--- src/rtl/dom_and_pipe.sv ---
// rtl/dom_and_pipe.sv - d-th order DOM AND gadget, one registered stage with valid/ready.
// Optional DOM_AND_PIPE_IDLE_CLEAR_EN: clear term registers on idle consume and gate q_o by valid_o.
module dom_and_pipe #(
    parameter int WIDTH = 8,
    parameter int ORDER = 1
) (
    input  logic                               clk_i,
    input  logic                               rst_ni,
    input  logic                               valid_i,
    output logic                               ready_o,
    input  logic [(ORDER+1)*WIDTH-1:0]         x_i,
    input  logic [(ORDER+1)*WIDTH-1:0]         y_i,
    input  logic [((ORDER+1)*ORDER/2)*WIDTH-1:0] z_i,
    output logic                               valid_o,
    input  logic                               ready_i,
    output logic [(ORDER+1)*WIDTH-1:0]         q_o
);
    localparam int N  = ORDER + 1;
    localparam int NR = N * (N - 1) / 2;

    if ((ORDER < 1) || (ORDER > 4)) begin : g_bad_order
        $error("dom_and_pipe: ORDER must be in 1..4");
    end

    // Row-major index of pair (i,j), i<j: (0,1),(0,2)..(0,N-1),(1,2)..
    function automatic int pair_idx(input int i, input int j);
        return i * N - (i * (i + 1)) / 2 + (j - i - 1);
    endfunction

    logic                    load;
    logic [N*WIDTH-1:0]      s_d, s_q;
    logic [NR*WIDTH-1:0]     c_lo_d, c_hi_d, c_lo_q, c_hi_q;
    logic [N*WIDTH-1:0]      q_raw;
    logic [WIDTH-1:0]        acc;

    assign ready_o = !valid_o || ready_i;
    assign load    = valid_i && ready_o;
    assign s_d     = x_i & y_i;

    // c_lo holds C_ij (i<j), c_hi holds C_ji; both use the pair's z word.
    always_comb begin
        c_lo_d = '0;
        c_hi_d = '0;
        for (int i = 0; i < N; i++) begin
            for (int j = i + 1; j < N; j++) begin
                c_lo_d[pair_idx(i, j)*WIDTH +: WIDTH] =
                    (x_i[i*WIDTH +: WIDTH] & y_i[j*WIDTH +: WIDTH]) ^ z_i[pair_idx(i, j)*WIDTH +: WIDTH];
                c_hi_d[pair_idx(i, j)*WIDTH +: WIDTH] =
                    (x_i[j*WIDTH +: WIDTH] & y_i[i*WIDTH +: WIDTH]) ^ z_i[pair_idx(i, j)*WIDTH +: WIDTH];
            end
        end
    end

    always_ff @(posedge clk_i or negedge rst_ni) begin
        if (!rst_ni) begin
            valid_o <= 1'b0;
            s_q     <= '0;
            c_lo_q  <= '0;
            c_hi_q  <= '0;
        end else if (load) begin
            valid_o <= 1'b1;
            s_q     <= s_d;
            c_lo_q  <= c_lo_d;
            c_hi_q  <= c_hi_d;
        end else if (valid_o && ready_i) begin
            valid_o <= 1'b0;
`ifdef DOM_AND_PIPE_IDLE_CLEAR_EN
            s_q     <= '0;
            c_lo_q  <= '0;
            c_hi_q  <= '0;
`endif
        end
    end

    // Share compression happens only after the registers.
    always_comb begin
        acc   = '0;
        q_raw = '0;
        for (int i = 0; i < N; i++) begin
            acc = s_q[i*WIDTH +: WIDTH];
            for (int j = 0; j < N; j++) begin
                if (j > i) begin
                    acc = acc ^ c_lo_q[pair_idx(i, j)*WIDTH +: WIDTH];
                end else if (j < i) begin
                    acc = acc ^ c_hi_q[pair_idx(j, i)*WIDTH +: WIDTH];
                end
            end
            q_raw[i*WIDTH +: WIDTH] = acc;
        end
    end

`ifdef DOM_AND_PIPE_IDLE_CLEAR_EN
    assign q_o = valid_o ? q_raw : '0;
`else
    assign q_o = q_raw;
`endif
endmodule

--- config.mk ---
export PLATFORM = ihp-sg13g2
export DESIGN_NAME = dom_and_pipe
export DESIGN_NICKNAME = d
export VERILOG_FILES = /design/src/rtl/dom_and_pipe.sv
export SDC_FILE = /design/constraint.sdc
export NUM_CORES = 1
export LEC_CHECK = 0
export ABC_AREA = 1
export BUFFER_PORTS_ARGS = -buffer_cell sg13g2_buf_1
export CAP_MARGIN = 10
export CORE_MARGIN = 20
export CORE_UTILIZATION = 56
export DETAILED_ROUTE_END_ITERATION = 8
export PLACE_DENSITY = 0.87
export REMOVE_ABC_BUFFERS = 1
export SYNTH_ARGS = -nofsm -noshare
export SYNTH_HDL_FRONTEND = slang
export SYNTH_SLANG_ARGS = --single-unit
export TNS_END_PERCENT = 20
--- constraint.sdc ---
create_clock -name clk_i -period 1.1 [get_ports clk_i]
set_input_delay 0.165 -clock clk_i [delete_from_list [all_inputs] [get_ports clk_i]]
set_output_delay 0.165 -clock clk_i [all_outputs]
set_load 0.01 [all_outputs]
After elaboration in Yosys (flattened, before gate mapping)
Cells that the tools add are included.
- bits in registers: 33
- output and inout bits: 18
- logic and storage cells: 18
- muxes and demuxes: 2
- bitwise logic cells: 7
- reduce and logical (&&, ||, !) cells: 5
- operators with widths (kind ; number):
    $xor A8 B8 Y8 ; 4
    $and A16 B16 Y16 ; 1
    $and A8 B8 Y8 ; 2
    $logic_and A1 B1 Y1 ; 2
    $mux W1 ; 2
    $reduce_bool A2 Y1 ; 1
    $logic_not A1 Y1 ; 1
    $logic_or A1 B1 Y1 ; 1

Longest topological paths before layout
Gate-level depths: netlist of run 1.
- depth after elaboration: 4
- depth in mapped cells: 7

Worst setup path after synthesis of run 1
OpenSTA, ideal clock, no wires.
- kind: register -> register
- start: register valid_o
- end: register s_q[0]
- data arrival time: 0.601 ns
- slack: 0.377 ns
- stages on the path, launching flop included: 6
- period minus slack after synthesis: 0.723 ns
- cells stage by stage: dfrbpq_1 > nand2_2 > nand2_2 > buf_4 > buf_8 > o21ai_1
- cells in the longest elaborated chain, start to end: 3
- RTL lines (what ; RTL line ; source):
    start: declaration ; 14 ; output logic valid_o,
    start signal: assignment ; 56 ; valid_o <= 1'b0;
    start signal: assignment ; 61 ; valid_o <= 1'b1;
    start signal: assignment ; 66 ; valid_o <= 1'b0;
    $logic_not A1 Y1 ; 36 ; assign ready_o = !valid_o || ready_i;
    $logic_or A1 B1 Y1 ; 36 ;
    named net ready_o ; 10 ; output logic ready_o,
    $logic_and A1 B1 Y1 ; 37 ; assign load = valid_i && ready_o;
    end signal: assignment ; 57 ; s_q <= '0;
    end signal: assignment ; 62 ; s_q <= s_d;
    end: declaration ; 31 ; logic [N*WIDTH-1:0] s_d, s_q;
The timed path passes the listed nets, and every way through them passes these cells.
A chain may end at the register's enable or synchronous reset.

Worst setup path in the final report of run 1
- start: register valid_o
- end: register s_q[10]
- cells in the longest elaborated chain, start to end: 3
- RTL lines (what ; RTL line):
    $logic_not A1 Y1 ; 36
    $logic_or A1 B1 Y1 ; 36
    $logic_and A1 B1 Y1 ; 37
Every way passes these cells.

==> flow_summary.json, run 1 <==
{
  "status": "completed",
  "hold_buffers": 0,
  "dp_hpwl_um": 5100,
  "antenna_cells": 0,
  "regToRegStartpoint": "valid_o$_DFFE_PN0P_",
  "slew_headroom_pct": 91.0,
  "rows": 19,
  "hold_violations": 0,
  "area_growth_pct": 21.9,
  "power_density_mw_per_mm2": 746,
  "synthCells": 228,
  "multi_input_area_mm2": 0.00148,
  "cts_buffer_depth": 2,
  "dr_wl_metal3_um": 2620,
  "initial_core_util_pct": 59.6,
  "routed_wl_um": 6000,
  "fmax_ghz": 1.18,
  "grtUsageTotal_pct": 6.39,
  "pre_cts_ws_ns": 0.186,
  "slew_violations": 0,
  "setup_viol": 0,
  "peakVddDrop_uv": 5430,
  "grt_max_degree": 9,
  "nets": 354,
  "routedLengthmetal2_um": 3310,
  "vias": 1615,
  "end_kind": "flop",
  "finalCritPeriodShare_pct": 77.3,
  "antenna_left": 0,
  "h-tree-depth": 3,
  "netlist_area_mm2": 0.00323,
  "root_buffer": "buf_4",
  "first_pass_iters": 4,
  "finalPower_mw": 2.93,
  "antenna_found_initial": 0,
  "core_mm2": 0.00541,
  "cts_made_buffers": 9,
  "cp.required_ns": 1.19,
  "synth_cell_types": 11,
  "viasPerCell": 5.13,
  "cts.sinks": 33,
  "hold_ws_ns": 0.140,
  "skew_ns": 0.00208,
  "insertion_delay_ns": 0.22,
  "cts_tree": "built",
  "ios": 62,
  "drc_errors": 0,
  "grt_pass1_vias": 1653,
  "rsz0062_at_grt": "no",
  "wl_per_cell_um": 19.0,
  "taps": 0,
  "register_area_mm2": 0.00162,
  "ys_ff_latch": 33,
  "overflow": 0,
  "nFillCells": 267,
  "tightest_slew_ns": 0.226,
  "dieArea_mm2": 0.0134,
  "post_cts.repair.setup_buffers": 0,
  "cp.arrival_ns": 0.94,
  "die_h_um": 116,
  "synth_warnings": 1,
  "path_clk_slew_ns": 0.04,
  "path_max_fanout": 8,
  "post-route-min-period_ns": 0.851,
  "drtIter0Drc": 58,
  "dr_wl_metal4_um": 65,
  "startpoint": "valid_o$_DFFE_PN0P_",
  "leakage_nw": 111,
  "hold_start": "y_i[4]",
  "port_buffers": 61,
  "critical_path_class": "flop to flop",
  "r2r_slack_ns": 0.25,
  "max_cap_viol_count": 0,
  "startpoint_type": "flop",
  "grt_pass1_wl_um": 9670,
  "drv_fanout": 0,
  "hp-class": "primary input to flop",
  "drive_gt1_share_pct": 5.40,
  "syn_avg_cell_area_um2": 14.2,
  "cts_resized": 0,
  "die_w_um": 116,
  "fin_ws_ns": 0.249,
  "gp_congestion": 0.542,
  "yosysSeqAreaShare_pct": 50.1
}
-- kinds of logic after synthesis --
group,share of synthesized area (%)
AND/OR/NAND/NOR,34.2
flip-flops,50.1
buffers and inverters,4.05
XOR/XNOR,7.20
AO/OA/AOI/OAI,4.50
-- cells in the mapped netlist --
cell / number / area, um2
inv_1: 9 / 49.0
nand2_2: 2 / 21.8
nand2_1: 129 / 936
inv_2: 1 / 7.26
xor2_1: 16 / 232
buf_8: 1 / 23.6
dfrbpq_1: 33 / 1620
buf_4: 1 / 14.5
o21ai_1: 16 / 145
nand3_1: 16 / 145
buf_2: 4 / 36.3
-- per-stage QoR --
| step | cells | TNS [ns] | cell area [um2] | util (%) |
|---|---|---|---|---|
| after global placement | 299 | 0 | 3760 | 69.6 |
| after CTS | 315 | 0 | 3930 | 72.7 |
| after global routing | 315 | 0 | 3930 | 72.7 |
| after floorplan | 222 | -0.0756 | 3150 | - |
| after detailed placement | 299 | 0 | 3760 | 69.6 |
| final | 315 | 0 | 3930 | 72.7 |
-- critical path: stages, from the launching register on --
cell and delay, ns:
dfrbpq_1 0.19, nand2_2 0.07, nand2_2 0.09, buf_8 0.10
buf_1 0.13, nand2_1 0.08, o21ai_1 0.05
-- state kept, by name, indices dropped and copies added, names as in the netlist --
signal   cells
s_q         16
c_lo_q       8
valid_o      1
c_hi_q       8
-- report_power, final --
part	switching, mW	internal [mW]
logic	0.251	0.205
registers	0.0630	1.81
clock network	0.287	0.318
-- metal layers --
layer   vias up  global-route usage, %  part of all wire [%]
Metal2      689                   16.7                    55
Metal3       19                   9.75                    44
Metal5        -                      0                     0
Metal1      907                      -                     -
Metal4        0                      0                   1.1
-- final timing paths --
kind / to / depth (start not counted)
setup / recovery: s_q[10]$_DFFE_PN0P_ / 6
hold / removal: s_q[4]$_DFFE_PN0P_ / 3
setup reg to reg: s_q[10]$_DFFE_PN0P_ / 6
hold reg to reg: s_q[1]$_DFFE_PN0P_ / 2
max in group asynchronous: c_hi_q[1]$_DFFE_PN0P_ / 3
min in group asynchronous: s_q[10]$_DFFE_PN0P_ / 1
-- layout make-up --
class | instances | share of cell area (%)
Sequential cell | 33 | 41.1
Multi-Input combinational cell | 179 | 37.6
Timing Repair Buffer | 77 | 15.5
Clock buffer | 9 | 3.32
Inverter | 10 | 1.43
Clock inverter | 7 | 0.969
-- cells in the final DEF (no fill, tap or decap), drive strengths merged --
cell	n
xor2	16
nand3	16
inv	17
o21ai	16
buf	86
nand2	131
dfrbpq	33
No activity file was read; power rests on OpenSTA's default activity.
==> inputs of run 2 (changes only) <==
CORE_UTILIZATION = 52   (was 56)
PLACE_DENSITY = 0.82   (was 0.87)
clock period = 0.8 ns   (was 1.1 ns; I/O delays follow)
==> flow_summary.json, run 2 (same netlist as run 1, synthesis figures left out) <==
{
  "status": "completed",
  "grt_max_degree": 9,
  "stdcell_area_mm2": 0.00404,
  "die_h_um": 119,
  "grtUsageTotal_pct": 6.13,
  "setup_viol": 0,
  "grt_pass1_wl_um": 9580,
  "swShare_pct": 20.5,
  "finalCritPeriodShare_pct": 96.6,
  "p_seq_share_pct": 62.9,
  "grt_pass1_vias": 1565,
  "drive_gt1_share_pct": 13.8,
  "nets": 358,
  "largest_reg_flops": 16,
  "rsz0062_at_grt": "yes",
  "largest-register": "s_q",
  "dr_wl_metal4_um": 61,
  "area_growth_pct": 25.3,
  "startpoint_type": "flop",
  "pre_cts_ws_ns": 0.00933,
  "dieArea_mm2": 0.0141,
  "placed_area_mm2": 0.00376,
  "fin_ws_ns": 0.0271,
  "slew_violations": 0,
  "root_buffer": "buf_4",
  "port_buffers": 61,
  "hold_start": "x_i[14]",
  "overflow": 0,
  "routed_wl_um": 6060,
  "core_mm2": 0.00591,
  "critical_path_class": "flop to flop",
  "die_w_um": 119,
  "routedLengthmetal2_um": 3540,
  "gp_congestion": 0.558,
  "dr_wl_metal3_um": 2470,
  "path_clk_slew_ns": 0.04,
  "leakage_nw": 137,
  "antenna_found_initial": 0,
  "cts_made_buffers": 9,
  "clkPwrFrac_pct": 20.5,
  "rows": 20,
  "hp-class": "primary input to flop",
  "taps": 0,
  "end_kind": "flop",
  "dp.cells": 299,
  "max_cap_viol_count": 0,
  "insertion_delay_ns": 0.22,
  "cts_tree": "built",
  "path_max_fanout": 8,
  "drtIter0Drc": 42,
  "wl_per_cell_um": 19.0,
  "vias": 1603,
  "tns_ns": 0,
  "comb_power_share_pct": 16.6,
  "peakVddDrop_uv": 6270,
  "initial_core_util_pct": 54.6,
  "skew_ns": 0.00460,
  "tightest_slew_ns": 0.157,
  "p_switching_mw": 0.841,
  "hold_violations": 0,
  "cp.required_ns": 0.88,
  "final_cell_mix": "nand2_1, buf_1, dfrbpq_1, buf_2",
  "hold_ws_ns": 0.0928,
  "h-tree-depth": 3,
  "internal_power_mw": 3.27,
  "instances_no_fill": 319,
  "fmax_ghz": 1.29,
  "drv_fanout": 0,
  "post-route-min-period_ns": 0.773,
  "r2r_slack_ns": 0.03,
  "regToRegStartpoint": "valid_o$_DFFE_PN0P_",
  "final_common_cell": "nand2_1",
  "power_density_mw_per_mm2": 1020,
  "ios": 62,
  "viasPerCell": 5.03,
  "slew_headroom_pct": 93.8,
  "finalPower_mw": 4.11,
  "drc_errors": 0,
  "top_regs": "s_q: 16 flops, c_hi_q: 8 flops, c_lo_q: 8 flops",
  "startpoint": "valid_o$_DFFE_PN0P_",
  "antenna_cells": 0,
  "fin_util_pct": 68.4,
  "cp.arrival_ns": 0.85,
  "dp_hpwl_um": 4920,
  "cts_buffer_depth": 2,
  "first_pass_iters": 4,
  "antenna_left": 0,
  "cts.sinks": 33
}
run 2: changes by cell type in the layout (fill, tap and decap cells not counted), sizes merged:
| cell | delta |
|---|---|
| buf | +4 |
run 2: power groups by stage:
| stage | sequential, mW | clock, mW | combinational [mW] |
|---|---|---|---|
| 3_3_place_gp | 2.60 | 0 | 0.618 |
| 5_1_grt | 2.60 | 0.925 | 0.770 |
| 6_report | 2.59 | 0.841 | 0.684 |
| 3_5_place_dp | 2.60 | 0 | 0.634 |
| 2_1_floorplan | 2.58 | 0 | 0.329 |
| 4_1_cts | 2.58 | 0.851 | 0.638 |
run 2: path summary, 6_finish.rpt:
kind                                    endpoint  cells past startpoint
max                          s_q[13]$_DFFE_PN0P_                      5
min                          s_q[14]$_DFFE_PN0P_                      3
max reg2reg                  s_q[13]$_DFFE_PN0P_                      5
min reg2reg                  s_q[12]$_DFFE_PN0P_                      2
max in group asynchronous  c_hi_q[6]$_DFFE_PN0P_                      2
min in group asynchronous     s_q[8]$_DFFE_PN0P_                      1
run 2: layer usage:
| layer | part of all wire [%] | track usage (%) | vias up |
|---|---|---|---|
| Metal5 | 0 | 0 | - |
| Metal4 | 1.0 | 0 | 0 |
| Metal3 | 41 | 8.90 | 16 |
| Metal1 | - | - | 922 |
| Metal2 | 58 | 16.6 | 665 |
run 2: final cells by class:
| type | count | area, um2 |
|---|---|---|
| Multi-Input combinational cell | 179 | 1480 |
| Clock inverter | 7 | 38.1 |
| Clock buffer | 9 | 131 |
| Sequential cell | 33 | 1630 |
| Inverter | 10 | 56.2 |
| Fill cell | 308 | 1870 |
| Timing Repair Buffer | 81 | 709 |
run 2: timing repair:
item,CTS,global route
hold buffers,0,0
endpoints found under the setup margin,0,25
setup buffers,0,4
resized for setup,0,26
endpoints found under the hold margin,0,0
run 2: critical path, stage by stage (launching register included):
cell and delay [ns]:
dfrbpq_1 0.18, nand2_2 0.04, nand2_2 0.11, buf_8 0.12, buf_8 0.08, o21ai_1 0.10
